`config.mk`:
```
export PLATFORM = ihp-sg13g2
export DESIGN_NAME = sseg_capture_flat
export DESIGN_NICKNAME = d
export VERILOG_FILES = /design/src/rtl/sseg_pkg.sv /design/src/rtl/sseg_capture_if.sv /design/src/rtl/sseg_digit_track.sv /design/src/rtl/sseg_capture.sv /design/src/flat_wrapper.sv
export SDC_FILE = /design/constraint.sdc
export NUM_CORES = 1
export LEC_CHECK = 0
export ABC_AREA = 1
export ABC_CLOCK_PERIOD_IN_PS = 1700
export BUFFER_PORTS_ARGS = -buffer_cell sg13g2_buf_2
export CORE_ASPECT_RATIO = 1.5
export CORE_MARGIN = 17
export CORE_UTILIZATION = 50
export CTS_CLUSTER_DIAMETER = 50
export DETAILED_ROUTE_END_ITERATION = 7
export GPL_TIMING_DRIVEN = 0
export PLACE_DENSITY = 0.71
export SETUP_SLACK_MARGIN = 0.3
export SKIP_LAST_GASP = 1
export SYNTH_ARGS = -nofsm -noshare
export SYNTH_HDL_FRONTEND = slang
export SYNTH_SLANG_ARGS = --single-unit
```
`constraint.sdc`:
```
create_clock -name clk -period 1.7 [get_ports clk]
set_input_delay 0.255 -clock clk [delete_from_list [all_inputs] [get_ports clk]]
set_output_delay 0.255 -clock clk [all_outputs]
set_load 0.005 [all_outputs]
```
`src/rtl/sseg_pkg.sv`:
```
// ---------------------------------------------------------------------------
// sseg_pkg
// Shared definitions for the two-digit multiplexed seven-segment interface.
// Holds the active-low glyph encoding used by both the display driver
// (encoder side) and the capture block (decoder side), the capture FSM state
// type, the packed view of the nine scanned lines, and the glyph decoder.
//
// Segment vector ordering is {ca,cb,cc,cd,ce,cf,cg}; a 0 lights a segment.
// ---------------------------------------------------------------------------
package sseg_pkg;

    localparam int SEG_W = 7;

    // Active-low glyphs for the sixteen hex digits.
    localparam logic [SEG_W-1:0] GLYPH_0 = 7'b0000001;
    localparam logic [SEG_W-1:0] GLYPH_1 = 7'b1001111;
    localparam logic [SEG_W-1:0] GLYPH_2 = 7'b0010010;
    localparam logic [SEG_W-1:0] GLYPH_3 = 7'b0000110;
    localparam logic [SEG_W-1:0] GLYPH_4 = 7'b1001100;
    localparam logic [SEG_W-1:0] GLYPH_5 = 7'b0100100;
    localparam logic [SEG_W-1:0] GLYPH_6 = 7'b0100000;
    localparam logic [SEG_W-1:0] GLYPH_7 = 7'b0001111;
    localparam logic [SEG_W-1:0] GLYPH_8 = 7'b0000000;
    localparam logic [SEG_W-1:0] GLYPH_9 = 7'b0000100;
    localparam logic [SEG_W-1:0] GLYPH_A = 7'b0001000;
    localparam logic [SEG_W-1:0] GLYPH_B = 7'b1100000;
    localparam logic [SEG_W-1:0] GLYPH_C = 7'b0110001;
    localparam logic [SEG_W-1:0] GLYPH_D = 7'b1000010;
    localparam logic [SEG_W-1:0] GLYPH_E = 7'b0110000;
    localparam logic [SEG_W-1:0] GLYPH_F = 7'b0111000;

    typedef enum logic [1:0] {
        ST_IDLE  = 2'd0,
        ST_COUNT = 2'd1,
        ST_HELD  = 2'd2
    } cap_state_t;

    // The nine scanned lines as seen by the capture logic.
    typedef struct packed {
        logic             an1;
        logic             an0;
        logic [SEG_W-1:0] seg;
    } lines_t;

    // Everything off: both anodes high, all segments dark.
    localparam lines_t LINES_IDLE = '{an1: 1'b1, an0: 1'b1, seg: '1};

    // Returns {ok, value}; ok=0 for any pattern that is not a hex glyph.
    function automatic logic [4:0] sseg_decode(input logic [SEG_W-1:0] seg);
        logic [4:0] res;
        res = 5'b0_0000;
        case (seg)
            GLYPH_0: res = {1'b1, 4'h0};
            GLYPH_1: res = {1'b1, 4'h1};
            GLYPH_2: res = {1'b1, 4'h2};
            GLYPH_3: res = {1'b1, 4'h3};
            GLYPH_4: res = {1'b1, 4'h4};
            GLYPH_5: res = {1'b1, 4'h5};
            GLYPH_6: res = {1'b1, 4'h6};
            GLYPH_7: res = {1'b1, 4'h7};
            GLYPH_8: res = {1'b1, 4'h8};
            GLYPH_9: res = {1'b1, 4'h9};
            GLYPH_A: res = {1'b1, 4'hA};
            GLYPH_B: res = {1'b1, 4'hB};
            GLYPH_C: res = {1'b1, 4'hC};
            GLYPH_D: res = {1'b1, 4'hD};
            GLYPH_E: res = {1'b1, 4'hE};
            GLYPH_F: res = {1'b1, 4'hF};
            default: res = 5'b0_0000;
        endcase
        return res;
    endfunction

endpackage

```
`src/rtl/sseg_capture_if.sv`:
```
// ---------------------------------------------------------------------------
// sseg_capture_if
// Bundles the scanned display lines and the recovered per-digit results.
//   ca..cg     segment lines, active-low (driven by the display side)
//   AN0, AN1   digit anodes, active-low  (driven by the display side)
//   digit0/1   last accepted hex value per digit
//   valid0/1   digit holds a live accepted value
//   err0/1     last stable pattern on the digit was not a hex glyph
//   upd0/1     one-cycle pulse on each accept
// master: the display driver / stimulus side.  slave: the capture block.
// ---------------------------------------------------------------------------
interface sseg_capture_if;

    logic       ca, cb, cc, cd, ce, cf, cg;
    logic       AN0, AN1;
    logic [3:0] digit0, digit1;
    logic       valid0, valid1;
    logic       err0, err1;
    logic       upd0, upd1;

    modport master (
        output ca, cb, cc, cd, ce, cf, cg, AN0, AN1,
        input  digit0, digit1, valid0, valid1, err0, err1, upd0, upd1
    );

    modport slave (
        input  ca, cb, cc, cd, ce, cf, cg, AN0, AN1,
        output digit0, digit1, valid0, valid1, err0, err1, upd0, upd1
    );

endinterface

```
`src/rtl/sseg_digit_track.sv`:
```
// ---------------------------------------------------------------------------
// sseg_digit_track
// Result holder for one display digit. On commit it either latches a decoded
// hex value (valid glyph) or raises the sticky error flag (bad glyph), and
// pulses upd for one cycle. A saturating age counter clears valid once the
// digit has gone TIMEOUT_CYCLES without a commit; digit and err are held.
// Ports:
//   clk, arst          clock, asynchronous active-low reset
//   commit             accept the current decode on this edge
//   glyph_ok/glyph_val decoder result for the stable pattern
//   digit/valid/err/upd registered results
// ---------------------------------------------------------------------------
module sseg_digit_track #(
    parameter int TIMEOUT_CYCLES = 1024
) (
    input  logic       clk,
    input  logic       arst,
    input  logic       commit,
    input  logic       glyph_ok,
    input  logic [3:0] glyph_val,
    output logic [3:0] digit,
    output logic       valid,
    output logic       err,
    output logic       upd
);

    localparam int             TW       = $clog2(TIMEOUT_CYCLES) + 1;
    localparam logic [TW-1:0]  AGE_MAX  = TW'(TIMEOUT_CYCLES);
    localparam logic [TW-1:0]  AGE_LAST = TW'(TIMEOUT_CYCLES - 1);

    logic [TW-1:0] age;

    always_ff @(posedge clk or negedge arst) begin
        if (!arst) begin
            digit <= 4'h0;
            valid <= 1'b0;
            err   <= 1'b0;
            upd   <= 1'b0;
            age   <= '0;
        end else begin
            upd <= commit;
            // A commit beats a timeout landing on the same edge.
            if (commit) begin
                age <= '0;
                if (glyph_ok) begin
                    digit <= glyph_val;
                    valid <= 1'b1;
                    err   <= 1'b0;
                end else begin
                    err   <= 1'b1;
                end
            end else begin
                if (age != AGE_MAX) begin
                    age <= age + 1'b1;
                end
                // Age reaches TIMEOUT_CYCLES on this edge (or already has).
                if (age >= AGE_LAST) begin
                    valid <= 1'b0;
                end
            end
        end
    end

endmodule

```
`src/rtl/sseg_capture.sv`:
```
// ---------------------------------------------------------------------------
// sseg_capture
// Receiver for a two-digit multiplexed seven-segment display. The nine scanned
// lines are synchronized, a pattern must stay identical for STABLE_CYCLES
// consecutive samples under a single active anode before it is committed to
// that digit, and each digit tracks its own refresh timeout.
// Ports:
//   clk        system clock
//   arst       asynchronous reset, active-low
//   bus        sseg_capture_if.slave: ca..cg, AN0, AN1 in; digit0/1,
//              valid0/1, err0/1, upd0/1 out
// Latency: a clean pattern present before edge 0 commits on edge
// STABLE_CYCLES+1 (two sync edges, then STABLE_CYCLES samples).
// ---------------------------------------------------------------------------
module sseg_capture
    import sseg_pkg::*;
#(
    parameter int STABLE_CYCLES  = 4,
    parameter int TIMEOUT_CYCLES = 1024
) (
    input  logic         clk,
    input  logic         arst,
    sseg_capture_if.slave bus
);

    localparam int            CW         = $clog2(STABLE_CYCLES) + 1;
    localparam logic [CW-1:0] STABLE_MAX = CW'(STABLE_CYCLES);

    lines_t        raw;
    lines_t        sync_p1;
    lines_t        s_p2;
    lines_t        s_prev;
    cap_state_t    state;
    logic [CW-1:0] cnt;

    logic          changed;
    logic          an0_on;
    logic          an1_on;
    logic          sel_ok;
    logic          sel;
    logic [CW-1:0] cnt_inc;
    logic          commit_go;
    logic [4:0]    dec;

    assign raw = {bus.AN1, bus.AN0, bus.ca, bus.cb, bus.cc, bus.cd, bus.ce, bus.cf, bus.cg};

    always_comb begin
        changed = (s_p2 != s_prev);
        an0_on  = !s_p2.an0 &&  s_p2.an1;
        an1_on  =  s_p2.an0 && !s_p2.an1;
        sel_ok  = an0_on || an1_on;
        sel     = an1_on;
        // cnt never exceeds STABLE_MAX, and CW has a spare bit, so no wrap.
        cnt_inc = cnt + 1'b1;
        // Commit on the edge where the identical-sample run reaches the target.
        commit_go = !changed && sel_ok && (state != ST_HELD) && (cnt_inc >= STABLE_MAX);
        dec     = sseg_decode(s_p2.seg);
    end

    always_ff @(posedge clk or negedge arst) begin
        if (!arst) begin
            sync_p1 <= LINES_IDLE;
            s_p2    <= LINES_IDLE;
            s_prev  <= LINES_IDLE;
            state   <= ST_IDLE;
            cnt     <= '0;
        end else begin
            // Stage p1 -> p2: two-flop synchronizer; s_prev keeps the last sample.
            sync_p1 <= raw;
            s_p2    <= sync_p1;
            s_prev  <= s_p2;
            // Any change or an unusable anode pair restarts the run at 1.
            if (changed || !sel_ok) begin
                state <= ST_IDLE;
                cnt   <= CW'(1);
            end else begin
                case (state)
                    ST_IDLE, ST_COUNT: begin
                        cnt   <= cnt_inc;
                        state <= commit_go ? ST_HELD : ST_COUNT;
                    end
                    ST_HELD: state <= ST_HELD;
                    default: state <= ST_IDLE;
                endcase
            end
        end
    end

    logic [3:0] digit0_w, digit1_w;
    logic       valid0_w, valid1_w, err0_w, err1_w, upd0_w, upd1_w;

    sseg_digit_track #(.TIMEOUT_CYCLES(TIMEOUT_CYCLES)) u_trk0 (
        .clk       (clk),
        .arst      (arst),
        .commit    (commit_go && !sel),
        .glyph_ok  (dec[4]),
        .glyph_val (dec[3:0]),
        .digit     (digit0_w),
        .valid     (valid0_w),
        .err       (err0_w),
        .upd       (upd0_w)
    );

    sseg_digit_track #(.TIMEOUT_CYCLES(TIMEOUT_CYCLES)) u_trk1 (
        .clk       (clk),
        .arst      (arst),
        .commit    (commit_go && sel),
        .glyph_ok  (dec[4]),
        .glyph_val (dec[3:0]),
        .digit     (digit1_w),
        .valid     (valid1_w),
        .err       (err1_w),
        .upd       (upd1_w)
    );

    assign bus.digit0 = digit0_w;
    assign bus.digit1 = digit1_w;
    assign bus.valid0 = valid0_w;
    assign bus.valid1 = valid1_w;
    assign bus.err0   = err0_w;
    assign bus.err1   = err1_w;
    assign bus.upd0   = upd0_w;
    assign bus.upd1   = upd1_w;

endmodule

```
`src/flat_wrapper.sv`:
```
// flat-port wrapper written by rule: the top's interface ports become plain ports
module sseg_capture_flat import sseg_pkg::*;
#(
    parameter int STABLE_CYCLES  = 4,
    parameter int TIMEOUT_CYCLES = 1024
)
  (clk, arst, bus_ca, bus_cb, bus_cc, bus_cd, bus_ce, bus_cf, bus_cg, bus_AN0, bus_AN1, bus_digit0, bus_digit1, bus_valid0, bus_valid1, bus_err0, bus_err1, bus_upd0, bus_upd1);
  sseg_capture_if bus_i ();
  input  logic clk;
  input  logic arst;
  input wire logic [$bits(bus_i.ca)-1:0] bus_ca;
  input wire logic [$bits(bus_i.cb)-1:0] bus_cb;
  input wire logic [$bits(bus_i.cc)-1:0] bus_cc;
  input wire logic [$bits(bus_i.cd)-1:0] bus_cd;
  input wire logic [$bits(bus_i.ce)-1:0] bus_ce;
  input wire logic [$bits(bus_i.cf)-1:0] bus_cf;
  input wire logic [$bits(bus_i.cg)-1:0] bus_cg;
  input wire logic [$bits(bus_i.AN0)-1:0] bus_AN0;
  input wire logic [$bits(bus_i.AN1)-1:0] bus_AN1;
  output wire logic [$bits(bus_i.digit0)-1:0] bus_digit0;
  output wire logic [$bits(bus_i.digit1)-1:0] bus_digit1;
  output wire logic [$bits(bus_i.valid0)-1:0] bus_valid0;
  output wire logic [$bits(bus_i.valid1)-1:0] bus_valid1;
  output wire logic [$bits(bus_i.err0)-1:0] bus_err0;
  output wire logic [$bits(bus_i.err1)-1:0] bus_err1;
  output wire logic [$bits(bus_i.upd0)-1:0] bus_upd0;
  output wire logic [$bits(bus_i.upd1)-1:0] bus_upd1;
  assign bus_i.ca = bus_ca;
  assign bus_i.cb = bus_cb;
  assign bus_i.cc = bus_cc;
  assign bus_i.cd = bus_cd;
  assign bus_i.ce = bus_ce;
  assign bus_i.cf = bus_cf;
  assign bus_i.cg = bus_cg;
  assign bus_i.AN0 = bus_AN0;
  assign bus_i.AN1 = bus_AN1;
  assign bus_digit0 = bus_i.digit0;
  assign bus_digit1 = bus_i.digit1;
  assign bus_valid0 = bus_i.valid0;
  assign bus_valid1 = bus_i.valid1;
  assign bus_err0 = bus_i.err0;
  assign bus_err1 = bus_i.err1;
  assign bus_upd0 = bus_i.upd0;
  assign bus_upd1 = bus_i.upd1;
  sseg_capture #(.STABLE_CYCLES(STABLE_CYCLES), .TIMEOUT_CYCLES(TIMEOUT_CYCLES)) u_core (.clk(clk), .arst(arst), .bus(bus_i));
endmodule
```
Word level (Yosys, flattened, before mapping):

Cells that the tools add are included.

* bits in registers: 68
* input port bits: 11
* output and inout port bits: 14
* logic and storage cells: 92

* add/sub/neg operators: 3
* order comparisons: 3
* eq/ne operators: 23
* multiplexer cells: 16
* reduce and logical (&&, ||, !) cells: 26

Operator list (number)
* $pmux 5 s16: 1
* $mux 11: 4
* $eq 7x6->1 const B: 5
* $eq 7x7->1 const B: 4
* $add 11x1->11 const B: 2
* $ge 11x10->1 const B: 2
* $ne 11x11->1 const B: 2
* $eq 7x3->1 const B: 2
* $eq 7x4->1 const B: 2
* $reduce_bool 2->1: 5
* $ne 9x9->1: 1
* $reduce_and 2->1: 4
* $eq 7x1->1 const B: 1
* $eq 7x5->1 const B: 1
* $logic_and 1x1->1: 7
* $logic_not 7->1: 1
* $mux 1: 6
* $mux 3: 2
* $logic_not 1->1: 5
* $mux 2: 2
* $ne 2x1->1 const B: 2
* $pmux 2 s2: 1
* $add 3x1->3 const B: 1
* $ge 3x3->1 const B: 1
* other kinds (6): 7

Depth between registers and ports, before layout:

Gate-level depths: netlist of the first run.

* depth in word-level cells: 9
* depth in mapped cells: 12
* mapped depth without buffers: 12

By module:

Synthesis of the first run repeated with hierarchy kept, for this count alone.

* cells, all modules: 286
* area total of the unflattened synthesis: 5220.0 µm²

Modules (own cells, without submodules)
* sseg_digit_track: instances 2, cells each 71, area each 1366.2 µm²
* sseg_capture: instances 1, cells each 144, area each 2487.5 µm²

Least setup slack after synthesis of the first run:

Ideal clock, no wire load.

* path kind: reg-to-reg
* start point: register u_core.s_p2[5] (netlist bit)
* end point: register u_core.u_trk0.digit[0]
* library setup time: 0.120 ns
* arrival: 1.042 ns
* required time: 1.580 ns
* setup slack: 0.539 ns
* cell stages (with the launch flop): 11
* buffers on the path: 2
* period minus slack after synthesis: 1.161 ns
* path through: dfrbpq_1 > buf_8 > xnor2_1 > nand2_1 > nor2_1 > nand3_1 > buf_4 > nor3_2 > nand2_2 > nand2_1 > nand2_1

* word-level cells in the longest chain between the ends: 7
* elaborated cells on any way between the ends: 24

RTL lines
* start, declared: RTL line sseg_capture.sv:31 `lines_t s_p2;`
* start signal, assigned: RTL line sseg_capture.sv:70 `s_p2 <= sync_p1;`
* $ne 9x9->1: RTL line sseg_capture.sv:48 `changed = (s_p2 != s_prev);`
* $logic_not 1->1: RTL line sseg_capture.sv:56 `commit_go = !changed && sel_ok && (state != ST_HELD) && (cnt_inc >= STABLE_MAX);`
* $logic_and 1x1->1 (3 in a row): RTL line sseg_capture.sv:56
* $logic_and 1x1->1: RTL line sseg_capture.sv:95 `.commit (commit_go && !sel),`
* $reduce_and 2->1 (no line)
* end signal, assigned: RTL line sseg_digit_track.sv:46 `digit <= glyph_val;`
* end, declared: RTL line sseg_digit_track.sv:21 `output logic [3:0] digit,`

Several ways; a longest one is shown, not always the timed one.
A chain may end at the register's enable or synchronous reset.

Final worst setup path of the first run:

* start point: register u_core.s_p2[5] (netlist bit)
* end point: register u_core.u_trk0.digit[2]

The elaborated chain is that of the path after synthesis.

==> summary.md, run 1 <==
| Metric | Value |
|---|---|
| Post-Synthesis Cells | ~320 |
| LEAKAGE | 293.3 nW |
| Final core utilization | between 60 and 70% |
| Worst-case hold slack | ~0.029 ns |
| Leading cell type in the layout, fill and taps excluded | dfrbpq_1 |
| Die Width | 119.0 µm |
| Portion of netlist area occupied by mux cells | 0% |
| Antenna-violating nets left | 0 |
| Setup Skew | 0.002513 ns |
| XOR/XNOR Fraction of Synth Area | 2.681% |
| Metal3 wire length | 3167 µm |
| DRT iter0 DRCs | 148 |
| NumNets Final | between 400 and 500 |
| Pwr per Cell Area | 550.7 nW/µm² |
| Vias/cell | 5.563 |
| FF-to-FF Start | u_core.s_p2[5] |
| Pre-CTS worst setup slack | 0.001877 ns |
| Worst vdd ir | ~4.8 mV |
| Final instance area | about 6400 µm² |
| Tmin final | approximately 1.3 ns |
| CORE AREA | 10540 µm² |
| Placed cells | 362 |
| Mapped cell area | 5414 µm² |
| Worst min-delay path class | input pin to flip-flop |
| Power Total | about 3.5 mW |
| Simple-gate share of the synthesized area | 26.58% |
| Metal4 wire length | 339 µm |
| Hold path start | bus_cd |
| CP Launch Type | flip-flop |
| FMAX | between 0.7 and 0.8 GHz |
| DR top layer | Metal4 |
| Max-Cap Viols | 0 |
| Num CTS Buffers | 17 |
| Worst-Margin Slew | between 0.2 and 0.25 ns |
| Failing checks | fanout limit |
| Sequential Area | 3337 µm² |
| Area occupied by multi-input gates | 1780 µm² |
| H-tree depth | 4 |
| Buf/Inv on CP | 5 |
| Critical Path AT | 1.50 ns |
| Slowest stage delay, CP | 0.19 ns |
| GP Congestion | about 0.47 |
| Crit path launch | u_core.s_p2[5] |
| Fin. Hold Viols | 0 |
| Vias in the first global route | 2291 |
| Max-fanout violation count | 1 |
| DRT Metal2 WL | about 4500 µm |
| Setup violators final | 0 |
| First-pass GRT wire length | 13390 µm |
| Syn_area_per_cell | about 17 µm² |
| Routed WL | 8000 µm |
| Largest family of logic cells by synthesized area | simple AND/OR/NAND/NOR gates |
| Post-synth cell types | 23 |
| Status | finished, violations left |
| Initial antenna violation count | 0 |
| CTS clock-pin slew for the worst setup and hold paths | 0.03 ns |
| CTS Sinks | 68 |
| Ratio of cells with drive above 1 in the final layout | 17.12% |
| Synthesized net count | roughly 330 |
| Row cnt | 33 |
| Io pins | 25 |
| Critical path's top delay family | simple AND/OR/NAND/NOR gates |
| Synth Register Bits | 68 |
| # diodes | 0 |
| Floorplan die area | 19210 µm² |
| Critical Path RT | 1.91 ns |
| Tap Count | 0 |
| RSZ-0062 raised after global routing | no |
| Seq/Total Area, Yosys | 61.53% |
| Crit share post-route | about 76% |
| Finished Layout Cells | 403 |
| Area grow syn2layout | 18.97% |
| Largest net degree at the start of global routing | 17 |
| Setup ws final | 0.4087 ns |
| Drt first pass iters | 4 |
| Crit Path Max Fanout | 8 |
| Crit path capture type | flip-flop |
| Post-DP HPWL | 5675 µm |
| CP most frequent cell | nand2_1 |
| IO buf count | 24 |
| Final Max Tran Viols | 0 |
| Average wire per standard cell | 19.85 µm |
| Max clock buf depth | 2 |
| Total grt overflow | 0 |
| Synth warn | 1 |
| CTS tree | built |
| TNS Setup | 0 ns |
| Slowest-stage cell, CP | dfrbpq_2 |
| Worst-path cell chain | buf_8, buf_16, nand3_1, buf_4, inv_1, nand2_1, nand2_1, nor3_1, nand2_2, buf_4, nand2_2, nand2_1, nand2_1 |
| Initial core utilization | between 50% and 60% |
| All-Layer GR Usage | 6.333% |
| Cts hold-fix bufs | 0 |
| DP Area | 5755 µm² |
| Post-synthesis compound-gate area fraction | 3.116% |
| Die Y | 161.4 µm |
| Vias | about 2200 |
| Fillers | between 500 and 600 |
| Most frequent cells in the layout | dfrbpq_1 (65), inv_1 (57), nand2_1 (54) |
| Skew-Pair Late Insertion Delay | 0.33 ns |
| DRC viols | 0 |
| Slew headroom | about nine tenths |
| Clock tree root buffer cell | buf_4 |
| Worst Path Class, Setup | flip-flop to flip-flop |
[what timing repair did]
| item | in CTS | in global routing |
|---|---|---|
| setup buffers | 11 | 1 |
| pin swaps | 2 | 4 |
| setup endpoints to repair | 34 | 31 |
| gates resized for setup | 12 | 16 |
[report_power, final]
| part | switching (mW) | internal, mW | total [mW] |
|---|---|---|---|
| combinational | 0.0777 | 0.0561 | 0.134 |
| sequential | 0.0272 | 2.21 | 2.24 |
| clock | 0.447 | 0.729 | 1.18 |
| total | 0.552 | 2.99 | 3.55 |
[flip-flops by register name (all words and copies together), names as in the netlist]
name / flops
u_core.u_trk0.valid: 1
u_core.sync_p1: 9
u_core.u_trk0.digit: 4
u_core.u_trk1.err: 1
u_core.cnt: 3
u_core.u_trk0.upd: 1
u_core.u_trk1.age: 11
u_core.u_trk0.err: 1
u_core.s_p2: 9
u_core.s_prev: 9
u_core.u_trk0.age: 11
u_core.u_trk1.upd: 1
u_core.state: 2
u_core.u_trk1.valid: 1
u_core.u_trk1.digit: 4
[synth_stat cells]
library cell	instances	area share, %
a21o_1	1	0.23
a21oi_1	14	2.3
a22oi_1	1	0.20
and2_1	3	0.50
buf_4	1	0.27
buf_8	3	1.3
dfrbpq_1	68	62
inv_1	45	4.5
nand2_1	56	7.5
nand2_2	3	0.60
nand2b_1	3	0.50
nand3_1	16	2.7
nand3b_1	3	0.70
nand4_1	2	0.40
nor2_1	53	7.1
nor2b_1	6	1.0
nor3_1	25	4.2
nor3_2	2	0.60
nor4_1	3	0.60
o21ai_1	2	0.34
or2_1	1	0.17
xnor2_1	9	2.4
xor2_1	1	0.27
[metal layers]
metal | up-vias | GRT usage (%)
Metal1 | 1223 | -
Metal2 | 969 | 16.83
Metal3 | 50 | 9.231
Metal4 | 0 | 0.1457
Metal5 | - | 0
[worst paths after layout]
check                                    endpoint  slack [ns]  cells after the start
setup / recovery           u_core.u_trk0.digit[2]        0.41                     13
min in group asynchronous  u_core.u_trk1.digit[0]        0.25                      2
hold / removal                  u_core.sync_p1[3]        0.03                      2
hold reg to reg                    u_core.s_p2[4]        0.19                      0
max in group asynchronous       u_core.sync_p1[4]        0.72                      5
setup reg to reg           u_core.u_trk0.digit[2]        0.41                     13
[worst register-to-register path, stage by stage (launching register included)]
cell      delay, ns
dfrbpq_2       0.19
buf_8          0.08
buf_16         0.07
nand3_1        0.04
buf_4          0.11
inv_1          0.05
nand2_1        0.04
nand2_1        0.07
nor3_1         0.17
nand2_2        0.10
buf_4          0.12
nand2_2        0.06
nand2_1        0.05
nand2_1        0.04
[kinds of logic after synthesis]
kind of cell	Yosys count
xor gates and xnor gates	10
AOI/OAI and AO/OA	18
buffers and inverters	49
DFF	68
and+or+nand+nor	176
[layout make-up]
class / count / share of cell area (%)
Sequential cell: 68 / 51.80
Multi-Input combinational cell: 204 / 27.63
Timing Repair Buffer: 53 / 8.338
Clock buffer: 17 / 6.085
Inverter: 45 / 3.803
Buffer: 4 / 1.324
Clock inverter: 12 / 1.014
(Power assumes the default switching activity.)
==> run 2: changes to the inputs <==
--- a/config.mk
+++ b/config.mk
@@ -6,7 +6,7 @@
 export NUM_CORES = 1
 export LEC_CHECK = 0
 export ABC_AREA = 1
-export ABC_CLOCK_PERIOD_IN_PS = 1700
+export ABC_CLOCK_PERIOD_IN_PS = 1200
 export BUFFER_PORTS_ARGS = -buffer_cell sg13g2_buf_2
 export CORE_ASPECT_RATIO = 1.5
 export CORE_MARGIN = 17
==> constraint.sdc (replaced) <==
create_clock -name clk -period 1.2 [get_ports clk]
set_input_delay 0.18 -clock clk [delete_from_list [all_inputs] [get_ports clk]]
set_output_delay 0.18 -clock clk [all_outputs]
set_load 0.005 [all_outputs]
==> run 2 against run 1 <==
The run ends with fanout limit, setup timing unresolved; global-route usage rose by 0.39 points; clock power rose by 41%; flip-flop and latch count unchanged; clock skew increased by 0.0032 ns; non-clock buffer count is 16 higher; wire length increased by 6.4%; total power grew 42%; sequential power up 42%; cell count grew 4.0%; via count increased by 3.4%; register-to-register slack worse by 0.55 ns.
==> summary.md, run 2 (synthesized netlist as in run 1, its figures left out) <==
| Metric | Value |
|---|---|
| Fillers | just over 500 |
| Antenna-violating nets left | 0 |
| Num CTS Buffers | 17 |
| All-Layer GR Usage | 6.727% |
| DRC viols | 0 |
| Leading cell type in the layout, fill and taps excluded | dfrbpq_1 |
| Initial antenna violation count | 0 |
| Vias/cell | 5.535 |
| Setup ws final | -0.1372 ns |
| Top Registers | u_core.u_trk0.age x11, u_core.u_trk1.age x11 |
| CTS tree | built |
| LEAKAGE | approximately 270 nW |
| RSZ-0062 raised after global routing | yes |
| CP Launch Type | flip-flop |
| NumNets Final | between 400 and 500 |
| # diodes | 0 |
| Total grt overflow | 0 |
| Crit path capture type | flip-flop |
| Vias in the first global route | 2307 |
| Power Total | 5.054 mW |
| Critical Path RT | ~1.4 ns |
| H-tree depth | 4 |
| Drt first pass iters | 4 |
| Ratio of cells with drive above 1 in the final layout | 26.73% |
| Worst-Margin Slew | between 0.2 and 0.25 ns |
| Max-Cap Viols | 0 |
| Final Max Tran Viols | 0 |
| Worst-case hold slack | about 0.19 ns |
| Io pins | 25 |
| Row cnt | 33 |
| Failing checks | fanout limit, setup timing |
| Tap Count | 0 |
| Crit share post-route | 111.4% |
| Routed WL | 8509 µm |
| Floorplan die area | 19210 µm² |
| IO buf count | 24 |
| Most frequent cells in the layout | dfrbpq_1 (65), inv_1 (56), nand2_1 (46) |
| Final instance area | 6995 µm² |
| CORE AREA | between 10000 and 15000 µm² |
| Max-fanout violation count | 1 |
| Tmin final | roughly 1.3 ns |
| Worst vdd ir | 6.199 mV |
| DP Area | around 6000 µm² |
| Slowest stage delay, CP | 0.19 ns |
| Buf/Inv on CP | 5 |
| CTS clock-pin slew for the worst setup and hold paths | 0.03 ns |
| Die Y | roughly 160 µm |
| DRT iter0 DRCs | 125 |
| Skew-Pair Late Insertion Delay | between 0.3 and 0.4 ns |
| Initial core utilization | between 50% and 60% |
| Vias | 2319 |
| Average wire per standard cell | 20.31 µm |
| Post-DP HPWL | 5764 µm |
| FMAX | 0.7478 GHz |
| Area occupied by multi-input gates | 1969 µm² |
| Crit Path Max Fanout | 7 |
| First-pass GRT wire length | 14130 µm |
| Setup violators final | 35 |
| GP Congestion | 0.4733 |
| Critical path's top delay family | simple AND/OR/NAND/NOR gates |
| Worst min-delay path class | flip-flop to flip-flop |
| CTS Sinks | 68 |
| Worst Path Class, Setup | flip-flop to flip-flop |
| Max clock buf depth | 2 |
| Clock tree root buffer cell | buf_4 |
| Fin. Hold Viols | 0 |
| Slew headroom | about nine tenths |
| Critical Path AT | 1.55 ns |
| Worst-path cell chain | buf_8, buf_16, xnor2_1, nand2_1, nor2_2, nand3_1, buf_4, buf_1, nor3_2, buf_8, nand2_2, nand2_2, nand2_1 |
| Pwr per Cell Area | 722.6 nW/µm² |
| Largest net degree at the start of global routing | 17 |
| Slowest-stage cell, CP | dfrbpq_2 |
| Die Width | roughly 120 µm |
| Sequential Area | 3337 µm² |
| Setup Skew | 0.005747 ns |
| Area grow syn2layout | 29.19% |
| Status | finished, violations left |
run 2: cell count changes in the layout (fill, tap and decap cells not counted), moves of 2 or more:
cell / change
a21oi_1: -2
a21oi_2: +2
buf_16: +4
buf_2: +2
dlygate4sd3_1: +9
nand2_1: -8
nand2_2: +8
nor2_1: -10
nor2_2: +10
nor3_1: -15
nor3_2: +15
run 2: power by group:
part           switching (mW)  total (mW)  internal (mW)
Clock                   0.624        1.66           1.03
Sequential             0.0382        3.17           3.13
Combinational           0.123       0.229          0.106
run 2: timing repair:
item | CTS | global route
gates cloned | 0 | 0
setup buffers | 13 | 6
setup endpoints to repair | 49 | 49
gates resized for setup | 44 | 18
hold endpoints to repair | 9 | 0
hold buffers | 9 | 0
pin swaps | 9 | 6
run 2: final cells by class:
class	instances	area share (%)
Sequential cell	68	47.70
Buffer	4	1.842
Clock inverter	12	0.9339
Timing Repair Buffer	69	12.24
Clock buffer	17	5.603
Multi-Input combinational cell	204	28.15
Inverter	45	3.528
run 2: worst paths after layout:
kind                                    from                     end  slack (ns)  cells after the start
min in group asynchronous               arst          u_core.s_p2[1]        0.35                      3
min                        u_core.sync_p1[1]          u_core.s_p2[1]        0.19                      0
max reg2reg                   u_core.s_p2[5]  u_core.u_trk1.digit[1]       -0.14                     13
min reg2reg                u_core.sync_p1[1]          u_core.s_p2[1]        0.19                      0
max                           u_core.s_p2[5]  u_core.u_trk1.digit[1]       -0.14                     13
max in group asynchronous               arst       u_core.sync_p1[7]        0.37                      5
run 2: per-layer routing:
layer   up-vias  GRT usage, %  wire (µm)
Metal1     1255             -          -
Metal2     1010         18.90       5016
Metal3       54         9.137       3205
Metal4        0             0        286
Metal5        -             0          0
run 2: stage by stage:
stage / util (%) / worst slack, ns / TNS [ns] / std cells
3_3_place_gp: 54.58 / -0.2078 / -7.441 / 345
4_1_cts: 65.10 / -0.1255 / -2.858 / 413
2_1_floorplan: - / 0.03894 / 0 / 321
6_report: 66.37 / -0.1372 / -3.089 / 419
5_1_grt: 66.37 / -0.2818 / -7.958 / 419
3_5_place_dp: 55.75 / -0.5667 / -15.66 / 362
==> run 3: changes to the inputs <==
--- a/config.mk
+++ b/config.mk
@@ -6,7 +6,6 @@
 export NUM_CORES = 1
 export LEC_CHECK = 0
 export ABC_AREA = 1
-export ABC_CLOCK_PERIOD_IN_PS = 1200
 export BUFFER_PORTS_ARGS = -buffer_cell sg13g2_buf_2
 export CORE_ASPECT_RATIO = 1.5
 export CORE_MARGIN = 17
@@ -20,3 +19,4 @@
 export SYNTH_ARGS = -nofsm -noshare
 export SYNTH_HDL_FRONTEND = slang
 export SYNTH_SLANG_ARGS = --single-unit
+export TNS_END_PERCENT = 30
==> run 3 against run 2 <==
The run still ends with fanout limit, setup timing unresolved; critical path depth is 1 lower; clock power is essentially flat; sequential power about the same; utilization decreased by 0.86 points; largest cell class unchanged; sequential share of layout area is 0.63 points higher; cell count down 0.24%; fmax up 0.39%; first-iteration DRC count down 4.0%.
==> summary.md, run 3 (synthesized netlist as in run 1, its figures left out) <==
| Metric | Value |
|---|---|
| Slew headroom | 90.27% |
| Num CTS Buffers | 17 |
| Pwr per Cell Area | approximately 730 nW/µm² |
| Critical Path RT | 1.40 ns |
| Crit share post-route | 111.0% |
| Slowest-stage cell, CP | dfrbpq_2 |
| Failing checks | fanout limit, setup timing |
| IO buf count | 24 |
| Tap Count | 0 |
| Leading cell type in the layout, fill and taps excluded | dfrbpq_1 |
| Setup violators final | 30 |
| RSZ-0062 raised after global routing | yes |
| Critical Path AT | 1.54 ns |
| Total grt overflow | 0 |
| CTS clock-pin slew for the worst setup and hold paths | 0.03 ns |
| H-tree depth | 4 |
| Slowest stage delay, CP | 0.19 ns |
| Fillers | 515 |
| # diodes | 0 |
| First-pass GRT wire length | 14150 µm |
| FMAX | between 0.7 and 0.8 GHz |
| Vias in the first global route | 2342 |
| Final core utilization | between 60% and 70% |
| Setup Skew | 0.005188 ns |
| Power Total | 5.053 mW |
| Max-Cap Viols | 0 |
| Critical path's top delay family | simple AND/OR/NAND/NOR gates |
| Largest net degree at the start of global routing | 17 |
| Ratio of cells with drive above 1 in the final layout | 22.01% |
| Vias | 2270 |
| Worst min-delay path class | input pin to async pin |
| Top Registers | u_core.u_trk0.age x11, u_core.u_trk1.age x11 |
| Initial antenna violation count | 0 |
| Max-fanout violation count | 1 |
| DRC viols | 0 |
| Drt first pass iters | 4 |
| Vias/cell | 5.431 |
| Crit Path Max Fanout | 8 |
| Most frequent cells in the layout | dfrbpq_1 (65), inv_1 (57), nand2_1 (46), nor2_1 (46), buf_2 (26) |
| DP Area | 5755 µm² |
| Status | finished, violations left |
| GP Congestion | 0.4727 |
| Worst-case hold slack | ~0.17 ns |
| Max clock buf depth | 2 |
| Crit path capture type | flip-flop |
| All-Layer GR Usage | 6.673% |
| Routed WL | 8519 µm |
| Row cnt | 33 |
| Final instance area | 6904 µm² |
| Post-DP HPWL | around 5700 µm |
| CP Launch Type | flip-flop |
| Final Max Tran Viols | 0 |
| Tmin final | 1.332 ns |
| Initial core utilization | 51.38% |
| Worst-path cell chain | buf_8, buf_16, buf_1, nand3_1, nor2_1, a21oi_1, nand2_1, nor2_1, nand2_2, buf_2, nand2_2, a21oi_2 |
| LEAKAGE | 279.5 nW |
| Worst Path Class, Setup | flip-flop to flip-flop |
| Floorplan die area | between 15000 and 20000 µm² |
| CORE AREA | between 10000 and 15000 µm² |
| Worst vdd ir | 5.642 mV |
| Skew-Pair Late Insertion Delay | 0.33 ns |
| Antenna-violating nets left | 0 |
| DRT iter0 DRCs | 120 |
| Fin. Hold Viols | 0 |
| Setup ws final | -0.1320 ns |
| Io pins | 25 |
| Average wire per standard cell | 20.38 µm |
| Worst-Margin Slew | 0.2440 ns |
| Clock tree root buffer cell | buf_4 |
| NumNets Final | between 400 and 500 |
| Die Y | 161.4 µm |
| Area grow syn2layout | 27.51% |
| CTS tree | built |
| Buf/Inv on CP | 4 |
| CTS Sinks | 68 |
| Die Width | 119.0 µm |
| Pre-CTS worst setup slack | -0.5243 ns |
## run 3: cell count changes in the layout (fill, tap and decap cells not counted), sizes merged
cell / change
buf: -1
## run 3: final timing paths
path | startpoint | to | slack (ns) | cells after the start
worst max-delay path | u_core.s_p2[5] | u_core.u_trk0.valid | -0.13 | 12
worst min-delay path | arst | u_core.sync_p1[8] | 0.17 | 2
worst max register to register | u_core.s_p2[5] | u_core.u_trk0.valid | -0.13 | 12
worst min register to register | u_core.sync_p1[2] | u_core.s_p2[2] | 0.19 | 0
min in group clk | u_core.sync_p1[2] | u_core.s_p2[2] | 0.19 | 0
max in group asynchronous | arst | u_core.u_trk1.age[1] | 0.27 | 5
## run 3: final cells by class
class | instances | area [µm²] | area share (%)
clock buffer | 17 | 391.9 | 5.677
timing repair buffer | 68 | 851.0 | 12.33
sequential | 68 | 3337 | 48.33
clock inverter | 12 | 65.32 | 0.9461
inverter | 45 | 244.9 | 3.548
multi-input combinational | 204 | 1885 | 27.31
buffer | 4 | 128.8 | 1.866
## run 3: report_power, final
part | internal [mW] | total (mW) | switching (mW)
clock | 1.03 | 1.67 | 0.635
sequential | 3.13 | 3.17 | 0.0391
combinational | 0.0985 | 0.216 | 0.118
## run 3: stage by stage
stage,TNS (ns),instances
after floorplan,0,321
after global placement,-6.539,345
after detailed placement,-15.14,362
after CTS,-2.920,414
after global routing,-6.914,418
final,-2.170,418
## run 3: repair_timing
item / 4_1_cts / 5_1_grt
setup buffers: 14 / 4
hold buffers: 9 / 0
resized for setup: 36 / 26
pin swaps: 5 / 7
setup endpoints to repair: 49 / 49
hold endpoints to repair: 9 / 0
## run 3: layer usage
metal   share of wire [%]  global-route usage, %  wire, µm
Metal2                 59                  18.31      5055
Metal3                 38                  9.343      3278
Metal4                2.1                0.07287       180
Metal5              0.059                      0         5
